--- src/rtl/decode_stage_if.sv ---
// Fetch/decode/execute handshake bundle for decode_stage.
// master: the fetch and execute side (drives in_*, out_ready, samples decoded fields).
// slave : the decode stage itself.
interface decode_stage_if #(
    parameter int unsigned DATA_WIDTH   = 32,
    parameter int unsigned TARGET_WIDTH = 27
);
    // fetch -> decode
    logic                    in_valid;
    logic                    in_ready;
    logic [31:0]             in_instr;
    logic [31:0]             in_pc;

    // decode -> execute
    logic                    out_valid;
    logic                    out_ready;
    logic [31:0]             out_pc;
    logic [4:0]              opcode;
    logic [4:0]              rd;
    logic [4:0]              rs;
    logic [4:0]              rt;
    logic [4:0]              shamt;
    logic [4:0]              aluop;
    logic [DATA_WIDTH-1:0]   imm;
    logic [TARGET_WIDTH-1:0] target;
    logic [15:0]             op_class;
    logic                    illegal;
    logic [4:0]              src_a;
    logic [4:0]              src_b;

    modport master (
        output in_valid, in_instr, in_pc, out_ready,
        input  in_ready, out_valid, out_pc, opcode, rd, rs, rt, shamt, aluop,
               imm, target, op_class, illegal, src_a, src_b
    );

    modport slave (
        input  in_valid, in_instr, in_pc, out_ready,
        output in_ready, out_valid, out_pc, opcode, rd, rs, rt, shamt, aluop,
               imm, target, op_class, illegal, src_a, src_b
    );
endinterface

--- src/rtl/decode_stage.sv ---
// Instruction-decode pipeline stage: splits a raw 32-bit instruction into
// fields, one-hot op class, sign-extended immediate and register read indices,
// held in a single-entry valid/ready register with flush and load-use stall.
// Ports:
//   clock, reset   rising-edge clock, synchronous active-high reset
//   flush          drop the held entry and anything accepted this cycle
//   ex_load_valid  execute holds a lw
//   ex_load_rd     destination register of that lw
//   bus            decode_stage_if.slave (in_* from fetch, out_*/fields to execute)
module decode_stage #(
    parameter int unsigned DATA_WIDTH   = 32,
    parameter int unsigned TARGET_WIDTH = 27
) (
    input  logic             clock,
    input  logic             reset,
    input  logic             flush,
    input  logic             ex_load_valid,
    input  logic [4:0]       ex_load_rd,
    decode_stage_if.slave    bus
);
    localparam int unsigned REG_W   = 5;
    localparam int unsigned CLASS_W = 16;

    // one-hot op_class bit positions
    localparam int unsigned C_ADD  = 0;
    localparam int unsigned C_SUB  = 1;
    localparam int unsigned C_AND  = 2;
    localparam int unsigned C_OR   = 3;
    localparam int unsigned C_SLL  = 4;
    localparam int unsigned C_SRA  = 5;
    localparam int unsigned C_ADDI = 6;
    localparam int unsigned C_SW   = 7;
    localparam int unsigned C_LW   = 8;
    localparam int unsigned C_J    = 9;
    localparam int unsigned C_BNE  = 10;
    localparam int unsigned C_JAL  = 11;
    localparam int unsigned C_JR   = 12;
    localparam int unsigned C_BLT  = 13;
    localparam int unsigned C_BEX  = 14;
    localparam int unsigned C_SETX = 15;

    // bex reads the status register
    localparam logic [REG_W-1:0] REG_STATUS = REG_W'(30);

    if (DATA_WIDTH < 17) begin : g_bad_data_width
        $error("decode_stage: DATA_WIDTH must be >= 17");
    end
    if (TARGET_WIDTH > 27) begin : g_bad_target_width
        $error("decode_stage: TARGET_WIDTH must be <= 27");
    end

    // field extraction
    logic [REG_W-1:0]        opcode_d, rd_d, rs_d, rt_d, shamt_d, aluop_d;
    logic [DATA_WIDTH-1:0]   imm_d;
    logic [TARGET_WIDTH-1:0] target_d;

    assign opcode_d = bus.in_instr[31:27];
    assign rd_d     = bus.in_instr[26:22];
    assign rs_d     = bus.in_instr[21:17];
    assign rt_d     = bus.in_instr[16:12];
    assign shamt_d  = bus.in_instr[11:7];
    assign aluop_d  = bus.in_instr[6:2];
    assign imm_d    = DATA_WIDTH'($signed(bus.in_instr[16:0]));
    assign target_d = bus.in_instr[TARGET_WIDTH-1:0];

    // class and read-index decode
    logic [CLASS_W-1:0] class_d;
    logic               illegal_d;
    logic [REG_W-1:0]   src_a_d, src_b_d;

    always_comb begin
        class_d   = '0;
        illegal_d = 1'b0;
        src_a_d   = '0;
        src_b_d   = '0;
        case (opcode_d)
            5'b00000: begin
                case (aluop_d)
                    5'b00000: class_d[C_ADD] = 1'b1;
                    5'b00001: class_d[C_SUB] = 1'b1;
                    5'b00010: class_d[C_AND] = 1'b1;
                    5'b00011: class_d[C_OR]  = 1'b1;
                    5'b00100: class_d[C_SLL] = 1'b1;
                    5'b00101: class_d[C_SRA] = 1'b1;
                    default:  illegal_d      = 1'b1;
                endcase
                if (!illegal_d) begin
                    src_a_d = rs_d;
                    src_b_d = rt_d;
                end
            end
            5'b00101: begin class_d[C_ADDI] = 1'b1; src_a_d = rs_d; end
            5'b00111: begin class_d[C_SW]   = 1'b1; src_a_d = rd_d; src_b_d = rs_d; end
            5'b01000: begin class_d[C_LW]   = 1'b1; src_a_d = rs_d; end
            5'b00001: class_d[C_J]   = 1'b1;
            5'b00010: begin class_d[C_BNE]  = 1'b1; src_a_d = rd_d; src_b_d = rs_d; end
            5'b00011: class_d[C_JAL] = 1'b1;
            5'b00100: begin class_d[C_JR]   = 1'b1; src_a_d = rd_d; end
            5'b00110: begin class_d[C_BLT]  = 1'b1; src_a_d = rd_d; src_b_d = rs_d; end
            5'b10110: begin class_d[C_BEX]  = 1'b1; src_a_d = REG_STATUS; end
            5'b10101: class_d[C_SETX] = 1'b1;
            default:  illegal_d = 1'b1;
        endcase
    end

    // pipeline register
    logic                    valid_q;
    logic [31:0]             pc_q;
    logic [REG_W-1:0]        opcode_q, rd_q, rs_q, rt_q, shamt_q, aluop_q;
    logic [DATA_WIDTH-1:0]   imm_q;
    logic [TARGET_WIDTH-1:0] target_q;
    logic [CLASS_W-1:0]      class_q;
    logic                    illegal_q;
    logic [REG_W-1:0]        src_a_q, src_b_q;

    // load-use interlock against the held entry; r0 never stalls
    logic hazard_c, out_valid_c, in_ready_c, accept_c, xfer_c;

    assign hazard_c    = valid_q && ex_load_valid && (ex_load_rd != '0) &&
                         ((ex_load_rd == src_a_q) || (ex_load_rd == src_b_q));
    assign out_valid_c = valid_q && !hazard_c;
    assign in_ready_c  = !valid_q || (bus.out_ready && !hazard_c);
    assign accept_c    = bus.in_valid && in_ready_c;
    assign xfer_c      = out_valid_c && bus.out_ready;

    always_ff @(posedge clock) begin
        if (reset) begin
            valid_q   <= 1'b0;
            pc_q      <= '0;
            opcode_q  <= '0;
            rd_q      <= '0;
            rs_q      <= '0;
            rt_q      <= '0;
            shamt_q   <= '0;
            aluop_q   <= '0;
            imm_q     <= '0;
            target_q  <= '0;
            class_q   <= '0;
            illegal_q <= 1'b0;
            src_a_q   <= '0;
            src_b_q   <= '0;
        end else if (flush) begin
            valid_q <= 1'b0;
        end else if (accept_c) begin
            valid_q   <= 1'b1;
            pc_q      <= bus.in_pc;
            opcode_q  <= opcode_d;
            rd_q      <= rd_d;
            rs_q      <= rs_d;
            rt_q      <= rt_d;
            shamt_q   <= shamt_d;
            aluop_q   <= aluop_d;
            imm_q     <= imm_d;
            target_q  <= target_d;
            class_q   <= class_d;
            illegal_q <= illegal_d;
            src_a_q   <= src_a_d;
            src_b_q   <= src_b_d;
        end else if (xfer_c) begin
            valid_q <= 1'b0;
        end
    end

    assign bus.in_ready  = in_ready_c;
    assign bus.out_valid = out_valid_c;
    assign bus.out_pc    = pc_q;
    assign bus.opcode    = opcode_q;
    assign bus.rd        = rd_q;
    assign bus.rs        = rs_q;
    assign bus.rt        = rt_q;
    assign bus.shamt     = shamt_q;
    assign bus.aluop     = aluop_q;
    assign bus.imm       = imm_q;
    assign bus.target    = target_q;
    assign bus.op_class  = class_q;
    assign bus.illegal   = illegal_q;
    assign bus.src_a     = src_a_q;
    assign bus.src_b     = src_b_q;
endmodule
--- src/flat_wrapper.sv ---
// flat-port wrapper written by rule: the top's interface ports become plain ports
module decode_stage_flat 
#(
    parameter int unsigned DATA_WIDTH   = 32,
    parameter int unsigned TARGET_WIDTH = 27
)
  (clock, reset, flush, ex_load_valid, ex_load_rd, bus_in_valid, bus_in_instr, bus_in_pc, bus_out_ready, bus_in_ready, bus_out_valid, bus_out_pc, bus_opcode, bus_rd, bus_rs, bus_rt, bus_shamt, bus_aluop, bus_imm, bus_target, bus_op_class, bus_illegal, bus_src_a, bus_src_b);
  decode_stage_if #(.DATA_WIDTH(DATA_WIDTH), .TARGET_WIDTH(TARGET_WIDTH)) bus_i ();
  input  logic clock;
  input  logic reset;
  input  logic flush;
  input  logic ex_load_valid;
  input  logic [4:0] ex_load_rd;
  input wire logic [$bits(bus_i.in_valid)-1:0] bus_in_valid;
  input wire logic [$bits(bus_i.in_instr)-1:0] bus_in_instr;
  input wire logic [$bits(bus_i.in_pc)-1:0] bus_in_pc;
  input wire logic [$bits(bus_i.out_ready)-1:0] bus_out_ready;
  output wire logic [$bits(bus_i.in_ready)-1:0] bus_in_ready;
  output wire logic [$bits(bus_i.out_valid)-1:0] bus_out_valid;
  output wire logic [$bits(bus_i.out_pc)-1:0] bus_out_pc;
  output wire logic [$bits(bus_i.opcode)-1:0] bus_opcode;
  output wire logic [$bits(bus_i.rd)-1:0] bus_rd;
  output wire logic [$bits(bus_i.rs)-1:0] bus_rs;
  output wire logic [$bits(bus_i.rt)-1:0] bus_rt;
  output wire logic [$bits(bus_i.shamt)-1:0] bus_shamt;
  output wire logic [$bits(bus_i.aluop)-1:0] bus_aluop;
  output wire logic [$bits(bus_i.imm)-1:0] bus_imm;
  output wire logic [$bits(bus_i.target)-1:0] bus_target;
  output wire logic [$bits(bus_i.op_class)-1:0] bus_op_class;
  output wire logic [$bits(bus_i.illegal)-1:0] bus_illegal;
  output wire logic [$bits(bus_i.src_a)-1:0] bus_src_a;
  output wire logic [$bits(bus_i.src_b)-1:0] bus_src_b;
  assign bus_i.in_valid = bus_in_valid;
  assign bus_i.in_instr = bus_in_instr;
  assign bus_i.in_pc = bus_in_pc;
  assign bus_i.out_ready = bus_out_ready;
  assign bus_in_ready = bus_i.in_ready;
  assign bus_out_valid = bus_i.out_valid;
  assign bus_out_pc = bus_i.out_pc;
  assign bus_opcode = bus_i.opcode;
  assign bus_rd = bus_i.rd;
  assign bus_rs = bus_i.rs;
  assign bus_rt = bus_i.rt;
  assign bus_shamt = bus_i.shamt;
  assign bus_aluop = bus_i.aluop;
  assign bus_imm = bus_i.imm;
  assign bus_target = bus_i.target;
  assign bus_op_class = bus_i.op_class;
  assign bus_illegal = bus_i.illegal;
  assign bus_src_a = bus_i.src_a;
  assign bus_src_b = bus_i.src_b;
  decode_stage #(.DATA_WIDTH(DATA_WIDTH), .TARGET_WIDTH(TARGET_WIDTH)) u_core (.clock(clock), .reset(reset), .flush(flush), .ex_load_valid(ex_load_valid), .ex_load_rd(ex_load_rd), .bus(bus_i));
endmodule
--- config.mk ---
export PLATFORM = asap7
export DESIGN_NAME = decode_stage_flat
export DESIGN_NICKNAME = d
export VERILOG_FILES = /design/src/rtl/decode_stage_if.sv /design/src/rtl/decode_stage.sv /design/src/flat_wrapper.sv
export SDC_FILE = /design/constraint.sdc
export NUM_CORES = 1
export LEC_CHECK = 0
export ABC_AREA = 1
export ABC_CLOCK_PERIOD_IN_PS = 220
export BUFFER_PORTS_ARGS = -buffer_cell BUFx2_ASAP7_75t_R
export CORE_ASPECT_RATIO = 1.75
export CORE_UTILIZATION = 35
export CORNER = BC
export CTS_BUF_LIST = BUFx8_ASAP7_75t_R
export CTS_CLUSTER_DIAMETER = 20
export DETAILED_ROUTE_END_ITERATION = 8
export GPL_TIMING_DRIVEN = 0
export PLACE_DENSITY = 0.62
export SETUP_SLACK_MARGIN = 40.0
export SLEW_MARGIN = 20
export SYNTH_ARGS = -nofsm -noshare
export SYNTH_HDL_FRONTEND = slang
export SYNTH_SLANG_ARGS = --single-unit
--- constraint.sdc ---
# times in ps, capacitances in fF
create_clock -name clock -period 220 [get_ports clock]
set_clock_uncertainty 5 [all_clocks]
set_input_delay 22 -clock clock [delete_from_list [all_inputs] [get_ports clock]]
set_output_delay 22 -clock clock [all_outputs]
set_load 5 [all_outputs]
==> flow_summary_export.csv, run 1 <==
group,metric,value,unit
die,die_height,22.8,um
sta,final-hold-violation-count,0,
synth,async_reset_ff_share,0,%
status,outcome,"finished, violations left",
synth,synthCells,684,
drt,wl_per_cell,1.96,um
worst_setup_path,worst_setup_path_start_kind,"register",
drt,m2_length,779,um
sta,maxSlewViolCount,0,
cts,clk_root_buffer_cell,"BUFx8_ASAP7_75t_R",
global_route,grt_first_pass_wirelength,3.54,mm
die,die_area,317,um2
drt,finalWirelength,2.29,mm
cts,max-clock-path-buffers,2,
sta,setup_viol_count_final,1,
worst_setup_path,critical_path.slowest_cell,"DFFHQNx1_ASAP7_75t_R",
sta,setup_ws,-0.198,ps
placed_design,place.detailed.instances,1059,
layout,multi_input_comb_area,49.8,um2
cts,clkSinkCount,92,
sta,worst_pin_slew,84.2,ps
worst_setup_path,worstPathMaxFanout,10,
global_route,global_route.usage.total,8.95,%
status,failing_checks,"setup timing",
layout,drive_gt1_share,48.0,%
cts,cts-htree-levels,3,
synth,avgSynthCellArea,0.127,um2
die,initial_core_util,35.7,%
sta,final.period_utilization,100,%
synth,synth_top_area_share,30.9,%
power,design_power_total,1.61,mW
drt,antenna_violation_net_count_after_detailed_routing,0,
synth,ys_seq_elements,92,
worst_setup_path,worst-r2r-setup-slack,-0.2,ps
sta,finalSetupTns,-0.198,ps
synth,synthTopCellsByCount,"INVx1_ASAP7_75t_R, OAI21x1_ASAP7_75t_R, AOI21x1_ASAP7_75t_R",
worst_setup_path,maximum_cell_stage_delay_along_the_critical_path,44,ps
synth,postSynth.topFlopCell,"DFFHQNx1_ASAP7_75t_R",
synth,ys_seq_area_share,30.9,%
sta,post-route-min-period,220,ps
synth,ys.warnings.count,1,
drt,routed_via_density,5.84,
layout,antenna-diode-count,0,
cts,cts-buffers-inserted,9,
die,core_area,243,um2
cts,clkTransAtPathRegs,14,ps
drt,detail_route.drc_violations,0,
cts,worst_skew_pair.late_latency,43,ps
synth,ys_types,25,
sta,rsz0062_at_grt,"yes",
layout,area_growth_from_synthesis_to_layout,44.2,%
placed_design,dpl.hpwl,1.75,mm
placed_design,gp_congestion,0.560,
power,powerDensity,12900,nW/um2
drt,routed-wl-m4,177,um
layout,final_core_utilization,51.5,%
flow_run,maxCapViolCount,0,
worst_setup_path,setup.worst_path.end_class,"register",
global_route,grt_remaining_overflow,0,
drt,initialDrtViolationCount,43,
synth,post_synth_main_area_contributors,"DFFHQNx1_ASAP7_75t_R, NAND3x1_ASAP7_75t_R, OAI21x1_ASAP7_75t_R",
layout,finish.cell_count_without_fillers,1171,
worst_setup_path,critical_path_data_required_time,247,ps
die,core.rowCount,76,
drt,m3_length,1.23,mm
drt,drt_first_pass_iters,4,
synth,synth_top_area_cell,"DFFHQNx1_ASAP7_75t_R",
global_route,grt_max_degree,20,
worst_setup_path,timing.critical_path.arrival,247,ps
layout,regArea,26.8,um2
synth,yosysMostFrequentCell,"INVx1_ASAP7_75t_R",
power,vdd_ir_drop_max,4670,uV
layout,count_of_filler_cells_inserted_in_the_layout,1290,
power,p_leak,85.0,nW
die,dieWidth,13.9,um
layout,num-nets-final,1089,
sta,slew_headroom,73.7,%
die,pin_count,225,
drt,route.top_layer_used,"M5",
synth,synth_area,86.7,um2
drt,detailroute.via_count,6843,
synth,synth_fp_nets,759,
global_route,vias_in_the_first_global_route,6779,
cts,tritoncts_clock_tree,"done",
placed_design,placement.io_buffers,223,
worst_hold_path,hp-class,"input pin to register",
worst_setup_path,crit_path_class,"register to register",
sta,clock.fmax,4.54,GHz
worst_setup_path,worstPathCellList,"XNOR2x2, NOR2x2, NAND2x1, NOR2x1, OAI21x1, BUFx6f, NAND2x2, BUFx12f, BUFx6f, OAI21x1, AOI21x1",
## registers in the layout, summed over array words and instances (netlist names)
register             count
u_core.bus.illegal       1
u_core.bus.imm          16
u_core.bus.op_class     16
u_core.bus.opcode        5
u_core.bus.out_pc       32
u_core.bus.rd            4
u_core.bus.rs            4
u_core.bus.src_a         5
u_core.bus.src_b         5
u_core.bus.target        3
u_core.valid_q           1
## final timing paths
kind / startpoint / to / cells after the start
worst max-delay path: u_core.bus.src_a[0] / u_core.bus.imm[7] / 11
worst min-delay path: bus_in_pc[11] / u_core.bus.out_pc[11] / 4
worst max register to register: u_core.bus.src_a[0] / u_core.bus.imm[7] / 11
worst min register to register: u_core.bus.op_class[15] / u_core.bus.op_class[15] / 3
## worst max-delay path: cells and delay by family, from the launching register on
kind            cells  cell delay (ps)
compound gates      3               27
xor+xnor            1               30
buf+inv             3               52
flops               1               44
simple gates        4               38
## repair_timing
action,CTS,global route
setup buffers,9,0
endpoints found under the hold margin,65,0
endpoints found under the setup margin,112,96
gates resized for setup,92,16
hold buffers,73,0
pin swaps,12,5
cloned,12,2
## layout make-up
class / count / area share [%]
buffer: 107 / 9.03
clock buffer: 11 / 1.54
clock inverter: 5 / 0.245
inverter: 113 / 4.00
multi-input combinational: 372 / 39.9
sequential: 92 / 21.5
tap: 152 / 3.55
timing repair buffer: 319 / 20.3
## stage by stage
stage	setup slack [ps]	hold slack [ps]	area, um2
after global routing	-5.70	0.486	125
final	-0.198	2.94	125
after floorplan	31.0	12.8	87.1
after global placement	7.46	27.5	108
after detailed placement	7.45	27.6	108
after CTS	0.625	0.0172	124
## metal layers
| layer | vias to the layer above | GRT usage (%) |
|---|---|---|
| M1 | 2784 | - |
| M2 | 3623 | 16.9 |
| M3 | 322 | 19.8 |
| M4 | 114 | 3.15 |
| M5 | 0 | 3.46 |
| M6 | 0 | 0 |
| M7 | - | 0 |
## cells in the final DEF (no fill, tap or decap)
cell / n
INVx3_ASAP7_75t_R: 2
INVx2_ASAP7_75t_R: 6
NOR2x1_ASAP7_75t_R: 22
INVx1_ASAP7_75t_R: 110
AND3x1_ASAP7_75t_R: 8
BUFx12f_ASAP7_75t_R: 22
NAND3x2_ASAP7_75t_R: 24
XOR2x2_ASAP7_75t_R: 1
NOR3x1_ASAP7_75t_R: 2
NAND3x1_ASAP7_75t_R: 70
BUFx4f_ASAP7_75t_R: 1
NAND2x1_ASAP7_75t_R: 19
NOR2x2_ASAP7_75t_R: 4
OR4x1_ASAP7_75t_R: 1
BUFx3_ASAP7_75t_R: 7
AND2x2_ASAP7_75t_R: 5
BUFx8_ASAP7_75t_R: 11
AND4x1_ASAP7_75t_R: 2
BUFx2_ASAP7_75t_R: 378
OA21x2_ASAP7_75t_R: 1
XNOR2x2_ASAP7_75t_R: 7
NAND2x2_ASAP7_75t_R: 2
AOI21x1_ASAP7_75t_R: 97
BUFx6f_ASAP7_75t_R: 18
DFFHQNx1_ASAP7_75t_R: 92
AOI211x1_ASAP7_75t_R: 1
OAI21x1_ASAP7_75t_R: 103
XNOR2x1_ASAP7_75t_R: 2
OAI22x1_ASAP7_75t_R: 1
## logic make-up after synthesis
family          after synthesis  synth area share (%)
buf+inv                     220                  15.4
compound gates              203                  27.4
simple gates                159                  24.4
flops                        92                  30.9
xor+xnor                     10                  1.88
## power by group
part           switching (mW)  internal, mW  leakage [nW]
Combinational           0.289         0.189          68.1
Sequential            0.00686         0.661          15.1
Clock                   0.229         0.234          1.85
Total                   0.524          1.08          85.0
(Power assumes the default switching activity.)
==> run 2: changes to the inputs <==
- CAP_MARGIN: not set -> 20
- CORE_MARGIN: not set -> 1.2
- CTS_BUF_LIST: BUFx8_ASAP7_75t_R -> BUFx4_ASAP7_75t_R
==> run 2 against run 1 <==
- first-iteration DRC count is 95% higher
- clock-buffer cell count stayed put
- combinational power is 16% higher
- die area is 4.7% higher
- maximum frequency is 2.2% lower
- the flow still finishes with violations (setup timing)
- register-to-register slack worse by 5 ps
- largest cell class unchanged
- final area is 9.9% higher
- utilization is 5.1 points higher
==> flow_summary_export.csv, run 2 (synthesis gave the netlist of run 1 again) <==
group,metric,value,unit
worst_setup_path,crit_path_class,"register to register",
worst_hold_path,hold_end,"u_core.bus.out_pc[29]",
placed_design,placement.io_buffers,223,
cts,cts-htree-levels,3,
drt,finalWirelength,2.53,mm
sta,rsz0062_at_grt,"yes",
placed_design,place.detailed.instances,1059,
layout,num-nets-final,1176,
sta,setup_viol_count_final,61,
cts,tritoncts_clock_tree,"done",
die,core_area,243,um2
power,clock_power_share,22.7,%
drt,detailroute.via_count,7314,
sta,post-route-min-period,225,ps
power,vdd_ir_drop_max,3300,uV
power,power_switching_share,35.2,%
global_route,groute.layer.m3.usage,20.8,%
layout,number_of_flip_flops_under_the_largest_register_name,32,
worst_hold_path,hp-class,"input pin to register",
power,powerDensity,11500,nW/um2
global_route,global_route.peak_usage_layer,"M3",
worst_setup_path,r2r_cells,11,
drt,initialDrtViolationCount,84,
die,die_height,23.2,um
flow_run,maxCapViolCount,0,
cts,clkTransAtPathRegs,20,ps
cts,max-clock-path-buffers,2,
die,dieWidth,14.3,um
drt,routed_via_density,5.81,
global_route,grt_max_degree,15,
die,pin_count,225,
worst_setup_path,timing.critical_path.arrival,259,ps
placed_design,dpl.hpwl,1.80,mm
layout,area_growth_from_synthesis_to_layout,58.5,%
worst_setup_path,maximum_cell_stage_delay_along_the_critical_path,47,ps
die,core.rowCount,76,
placed_design,gp_congestion,0.550,
drt,wl_per_cell,2.01,um
worst_hold_path,hold-path-cell-count,5,
global_route,global_route.usage.total,9.33,%
worst_setup_path,critical_path_data_required_time,254,ps
power,comb_power_share,35.1,%
cts,clkSinkCount,92,
worst_hold_path,timing.hold.worst.start,"bus_in_pc[29]",
cts,cts-buffers-inserted,9,
worst_setup_path,timing.rr.start,"u_core.bus.src_a[0]",
worst_setup_path,endpoint_of_the_worst_slack_reg_to_reg_timing_path,"u_core.bus.out_pc[18]",
status,outcome,"finished, violations left",
layout,fin_area,137,um2
drt,detail_route.drc_violations,0,
status,failing_checks,"setup timing",
worst_setup_path,worstPathMaxFanout,6,
placed_design,placedInstanceArea,108,um2
layout,layout_commonest_cell,"BUFx2_ASAP7_75t_R",
layout,most_frequent_cells_in_the_layout,"BUFx2_ASAP7_75t_R, INVx1_ASAP7_75t_R, OAI21x1_ASAP7_75t_R, AOI21x1_ASAP7_75t_R, DFFHQNx1_ASAP7_75t_R",
sta,final.period_utilization,102,%
worst_setup_path,crit_family,"buffers and inverters",
sta,maxSlewViolCount,0,
sta,worst_pin_slew,95.5,ps
drt,drt_first_pass_iters,4,
layout,antenna-diode-count,0,
power,p_leak,97.2,nW
die,die_area,332,um2
sta,slew_headroom,70.1,%
layout,finish.cell_count_without_fillers,1258,
drt,antenna_violation_net_count_after_detailed_routing,0,
worst_setup_path,worst-r2r-setup-slack,-5,ps
power,power_report.internal_total,1.02,mW
sta,final-hold-violation-count,0,
cts,worst_skew_pair.late_latency,51,ps
sta,setup_ws,-5.11,ps
sta,clock.fmax,4.44,GHz
worst_setup_path,critical_path.slowest_cell,"DFFHQNx1_ASAP7_75t_R",
worst_setup_path,path_buf_inv,4,
global_route,groute.layer.m2.usage,17.6,%
cts,clk_root_buffer_cell,"BUFx4_ASAP7_75t_R",
sta,finalSetupTns,-165,ps
worst_setup_path,setup.worst_path.end_class,"register",
global_route,global_route_m4_usage,3.14,%
layout,drive_gt1_share,54.9,%
power,power.sequential.fraction,42.1,%
global_route,grt_first_pass_wirelength,3.85,mm
worst_setup_path,worst_setup_path_start_kind,"register",
power,power.switching,0.554,mW
die,initial_core_util,35.7,%
worst_setup_path,worstPathCellList,"XNOR2x2, NOR2x2, NAND3x1, NAND2x1, AOI21x1, BUFx3, BUFx6f, BUFx12f, BUFx12f, NAND3x2, AOI21x1",
global_route,vias_in_the_first_global_route,7176,
global_route,grt_remaining_overflow,0,
run 2: cell count changes in the layout (fill, tap and decap cells not counted):
cell	before	now
BUFx12f_ASAP7_75t_R	22	21
BUFx2_ASAP7_75t_R	378	414
BUFx3_ASAP7_75t_R	7	18
BUFx4_ASAP7_75t_R	0	11
BUFx6f_ASAP7_75t_R	18	55
BUFx8_ASAP7_75t_R	11	0
INVx2_ASAP7_75t_R	6	5
INVx3_ASAP7_75t_R	2	3
INVx4_ASAP7_75t_R	0	3
NAND2x2_ASAP7_75t_R	2	3
NAND3x1_ASAP7_75t_R	70	39
NAND3x2_ASAP7_75t_R	24	55
run 2: worst max-delay path by stage:
stage	startpoint	to	slack (ps)	cells past startpoint
2_1_floorplan	u_core.bus.src_b[2]	u_core.bus.imm[2]	31	9
3_3_place_gp	u_core.bus.src_a[0]	u_core.bus.out_pc[3]	8	9
3_5_place_dp	u_core.bus.src_a[0]	u_core.bus.out_pc[5]	7	9
4_1_cts	u_core.bus.src_a[0]	bus_in_ready	-8	7
5_1_grt	u_core.bus.src_b[4]	bus_in_ready	-14	7
6_report	u_core.bus.src_a[0]	u_core.bus.out_pc[18]	-5	11
run 2: repair_timing:
item / 4_1_cts / 5_1_grt
hold buffers: 139 / 0
pin swaps: 44 / 27
resized for setup: 176 / 60
hold endpoints to repair: 80 / 0
setup buffers: 17 / 6
setup endpoints to repair: 112 / 111
gates cloned: 20 / 1
run 2: cell type report:
class                      count  area (um2)
multi-input combinational    373        54.0
sequential                    92        26.8
timing repair inverter         3       0.233
buffer                       107        11.7
timing repair buffer         402        33.7
fill                        1240         105
clock buffer                  11        1.12
tap                          152        4.43
clock inverter                 5       0.335
inverter                     113        5.02
run 2: stage by stage:
step                utilization (%)  total power, mW  hold WS [ps]  setup slack (ps)
floorplan                         -            0.977          12.8              31.0
global placement               44.4             1.09          28.3              7.72
detailed placement             44.4             1.09          28.3              6.66
CTS                            54.5             1.56        0.0458             -8.30
global route                   56.6             1.62        0.0434             -14.1
finish                         56.6             1.57          3.54             -5.11
run 2: power groups by stage:
stage	Combinational (mW)	Sequential, mW	Clock, mW
after floorplan	0.289	0.688	0
after global placement	0.405	0.688	0
final	0.553	0.663	0.358
after detailed placement	0.406	0.688	0
after global routing	0.574	0.664	0.386
after CTS	0.527	0.664	0.366
run 2: worst reg2reg max path, delay by kind of cell (launching register included):
family	cells	stage delay [ps]
buffers and inverters	4	69
DFF	1	47
and+or+nand+nor	4	41
xor gates and xnor gates	1	28
AOI/OAI and AO/OA	2	23
run 2: routing by layer:
| metal | wire (um) | vias to the layer above |
|---|---|---|
| M1 | - | 2932 |
| M2 | 902 | 3926 |
| M3 | 1340 | 350 |
| M4 | 172 | 106 |
| M5 | 116 | 0 |
| M6 | 0 | 0 |
| M7 | 0 | - |
==> run 3: changes to the inputs <==
- ABC_AREA: 1 -> not set
- PLACE_DENSITY: 0.62 -> 0.64
==> run 3 against run 2 <==
- the run still ends with setup timing unresolved
- synthesized cell count down 19%
- clock power is 4% lower
- critical endpoint is now bus_out_valid
- cell count is 21% lower
- routed wire length fell by 16%
- sequential cell count stayed put
- hold slack worse by 1.1 ps
- final area is 29% lower
- register-to-register slack lost 11 ps
- highest routed layer unchanged
- sequential power up 3.3%
- clock-buffer cell count decreased by 2
- maximum frequency decreased by 9.3%
- first-iteration DRC count is 35% lower
==> flow_summary_export.csv, run 3 <==
group,metric,value,unit
placed_design,gp_congestion,0.540,
synth,combinational_family_with_the_most_area_after_synthesis,"compound AO/OA/AOI/OAI gates",
cts,clk_root_buffer_cell,"BUFx4_ASAP7_75t_R",
drt,routed-wl-m4,163,um
sta,rsz0062_at_grt,"yes",
sta,maxSlewViolCount,0,
global_route,vias_in_the_first_global_route,5730,
global_route,grt_remaining_overflow,0,
sta,final.period_utilization,113,%
worst_hold_path,hold_end,"u_core.bus.out_pc[26]",
worst_setup_path,critical_path.slowest_cell,"DFFHQNx1_ASAP7_75t_R",
synth,ys_seq_elements,92,
cts,tritoncts_clock_tree,"done",
global_route,grt_first_pass_wirelength,3.09,mm
drt,finalWirelength,2.12,mm
power,vdd_ir_drop_max,5220,uV
drt,antenna_violation_net_count_after_detailed_routing,0,
layout,number_of_flip_flops_under_the_largest_register_name,32,
worst_setup_path,worstPathMaxFanout,4,
drt,drt_first_pass_iters,3,
global_route,grt_max_degree,20,
worst_setup_path,critical_path_data_required_time,193,ps
layout,layout_commonest_cell,"BUFx2_ASAP7_75t_R",
worst_setup_path,worst_setup_path_start_kind,"register",
die,initial_core_util,35.6,%
die,pin_count,225,
synth,synth_xor_area_share,2.39,%
die,dieWidth,12.9,um
drt,m2_length,707,um
synth,synth_compound_area_share,22.7,%
layout,antenna-diode-count,0,
layout,final_core_utilization,52.0,%
drt,routed_via_density,6.15,
synth,synth_fp_nets,629,
worst_setup_path,crit_path_class,"register to output port",
drt,detail_route.drc_violations,0,
synth,post_synth_and_or_nand_nor_area_fraction,16.3,%
layout,most_frequent_cells_in_the_layout,"BUFx2_ASAP7_75t_R, INVx1_ASAP7_75t_R, DFFHQNx1_ASAP7_75t_R, OA211x2_ASAP7_75t_R, OR3x1_ASAP7_75t_R",
cts,cts-buffers-inserted,9,
sta,slew_headroom,84.6,%
synth,ys_seq_area_share,39.9,%
cts,cts-htree-levels,3,
layout,fin_area,98.0,um2
cts,clkSinkCount,92,
worst_setup_path,setup.worst_path.end_class,"output port",
sta,setup_viol_count_final,28,
drt,wl_per_cell,2.13,um
status,failing_checks,"setup timing",
global_route,global_route.usage.total,9.26,%
synth,postSynth.topFlopCell,"DFFHQNx1_ASAP7_75t_R",
synth,synthCells,554,
cts,max-clock-path-buffers,2,
die,core.rowCount,67,
worst_setup_path,maximum_cell_stage_delay_along_the_critical_path,44,ps
die,core_area,189,um2
synth,synth_top_area_cell,"DFFHQNx1_ASAP7_75t_R",
drt,m3_length,1.08,mm
flow_run,maxCapViolCount,0,
worst_hold_path,hp-class,"input pin to register",
layout,area_growth_from_synthesis_to_layout,45.8,%
synth,yosysMostFrequentCell,"INVx1_ASAP7_75t_R",
layout,num-nets-final,936,
synth,synthTopCellsByCount,"INVx1_ASAP7_75t_R, DFFHQNx1_ASAP7_75t_R, BUFx2_ASAP7_75t_R",
worst_hold_path,timing.hold.worst.start,"bus_in_pc[26]",
synth,ys_types,27,
worst_setup_path,path_buf_inv,3,
cts,clkTransAtPathRegs,22,ps
synth,async_reset_ff_share,0,%
sta,post-route-min-period,248,ps
drt,detailroute.via_count,6146,
placed_design,placement.io_buffers,221,
power,p_leak,66.0,nW
synth,synth_top_area_share,39.9,%
worst_setup_path,r2r_cells,9,
synth,avgSynthCellArea,0.121,um2
layout,drive_gt1_share,60.8,%
sta,clock.fmax,4.03,GHz
die,die_area,267,um2
synth,synth_area,67.2,um2
placed_design,dpl.hpwl,1.60,mm
worst_setup_path,endpoint_of_the_worst_slack_reg_to_reg_timing_path,"u_core.bus.imm[0]",
worst_setup_path,worstPathCellList,"XOR2x2, AND5x1, OA21x2, BUFx6f, BUFx12f, NOR2x2, BUFx6f",
sta,setup_ws,-28.1,ps
die,die_height,20.7,um
status,outcome,"finished, violations left",
sta,final-hold-violation-count,0,
power,powerDensity,15500,nW/um2
placed_design,placedInstanceArea,87.4,um2
worst_setup_path,timing.rr.start,"u_core.bus.src_a[1]",
synth,synth_adder_area_share,0,%
sta,worst_pin_slew,49.4,ps
worst_setup_path,worst-r2r-setup-slack,-17,ps
worst_setup_path,cp_common_cell,"BUFx6f_ASAP7_75t_R",
synth,ys.warnings.count,1,
worst_hold_path,hold-path-cell-count,3,
drt,initialDrtViolationCount,55,
worst_setup_path,crit_family,"flip-flops",
cts,worst_skew_pair.late_latency,49,ps
synth,post_synth_main_area_contributors,"DFFHQNx1_ASAP7_75t_R, OA211x2_ASAP7_75t_R, OR3x1_ASAP7_75t_R",
worst_setup_path,timing.critical_path.arrival,221,ps
==> run 3: changes by cell type in the layout (fill, tap and decap cells not counted), moves of 13 or more <==
| cell | before | now |
|---|---|---|
| OAI21x1_ASAP7_75t_R | 103 | 6 |
| BUFx3_ASAP7_75t_R | 18 | 40 |
| NAND2x1_ASAP7_75t_R | 19 | 0 |
| BUFx12f_ASAP7_75t_R | 21 | 1 |
| AO21x1_ASAP7_75t_R | 0 | 13 |
| NAND3x1_ASAP7_75t_R | 39 | 0 |
| NAND3x2_ASAP7_75t_R | 55 | 0 |
| OA211x2_ASAP7_75t_R | 0 | 81 |
| OR3x1_ASAP7_75t_R | 0 | 74 |
| NOR2x1_ASAP7_75t_R | 22 | 4 |
| AOI21x1_ASAP7_75t_R | 97 | 1 |
| BUFx2_ASAP7_75t_R | 414 | 308 |
==> run 3: tightest hold or removal path, delay by kind of cell <==
kind	cells	cell delay (ps)
compound gates	1	16
buf+inv	1	10
simple gates	1	9
==> run 3: cells by family after synthesis <==
| family | count (synthesis) |
|---|---|
| xor gates and xnor gates | 10 |
| DFF | 92 |
| AOI/OAI and AO/OA | 127 |
| and+or+nand+nor | 119 |
| buffers and inverters | 206 |
==> run 3: routing by layer <==
metal,up-vias,global-route usage [%],part of all wire [%]
M1,2439,-,-
M2,3194,17.5,33
M3,360,19.4,51
M4,153,2.85,7.7
M5,0,5.25,8.0
M6,0,0,0
M7,-,0,0
==> run 3: final cells by class <==
cell class | instances | area (um2)
fillers | 1083 | 90.5
multi-input cells | 257 | 28.1
flip-flops and latches | 92 | 26.8
repair buffers | 292 | 23.6
plain buffers | 102 | 9.21
inverters | 104 | 4.58
well taps | 134 | 3.91
clock buffers | 9 | 0.919
clock inverters | 6 | 0.685
repair inverters | 3 | 0.204
==> run 3: power breakdown <==
| group | internal, mW | switching, mW | leakage [nW] |
|---|---|---|---|
| combinational | 0.231 | 0.254 | 50.0 |
| clock | 0.114 | 0.231 | 1.02 |
| sequential | 0.672 | 0.0133 | 15.0 |
==> run 3: worst max-delay path by stage <==
stage | slack (ps) | depth (start not counted) | startpoint | end
after floorplan | 18 | 7 | u_core.bus.src_a[4] | u_core.bus.rd[3]
after global placement | -8 | 7 | u_core.bus.src_a[0] | bus_out_valid
after detailed placement | -7 | 7 | u_core.bus.src_a[0] | bus_out_valid
after CTS | -32 | 7 | u_core.bus.src_a[1] | bus_out_valid
after global routing | -36 | 7 | u_core.bus.src_a[1] | bus_out_valid
final | -28 | 7 | u_core.bus.src_a[1] | bus_out_valid
==> run 3: per-stage QoR <==
stage / hold slack [ps] / TNS [ps] / setup slack [ps] / power [mW] / instances
floorplan: 12.8 / 0 / 18.3 / 1.00 / 554
global placement: 26.6 / -7.81 / -7.81 / 1.13 / 909
detailed placement: 27.5 / -6.78 / -6.78 / 1.13 / 909
CTS: 0.0637 / -354 / -31.9 / 1.49 / 975
global route: 0.119 / -399 / -36.2 / 1.56 / 999
finish: 2.41 / -132 / -28.1 / 1.51 / 999
==> run 3: what timing repair did <==
item,4_1_cts,5_1_grt
setup buffers,13,11
cloned,7,4
gates resized for setup,39,85
pin swaps,3,0
hold buffers,31,9
setup endpoints to repair,112,111
endpoints found under the hold margin,19,9
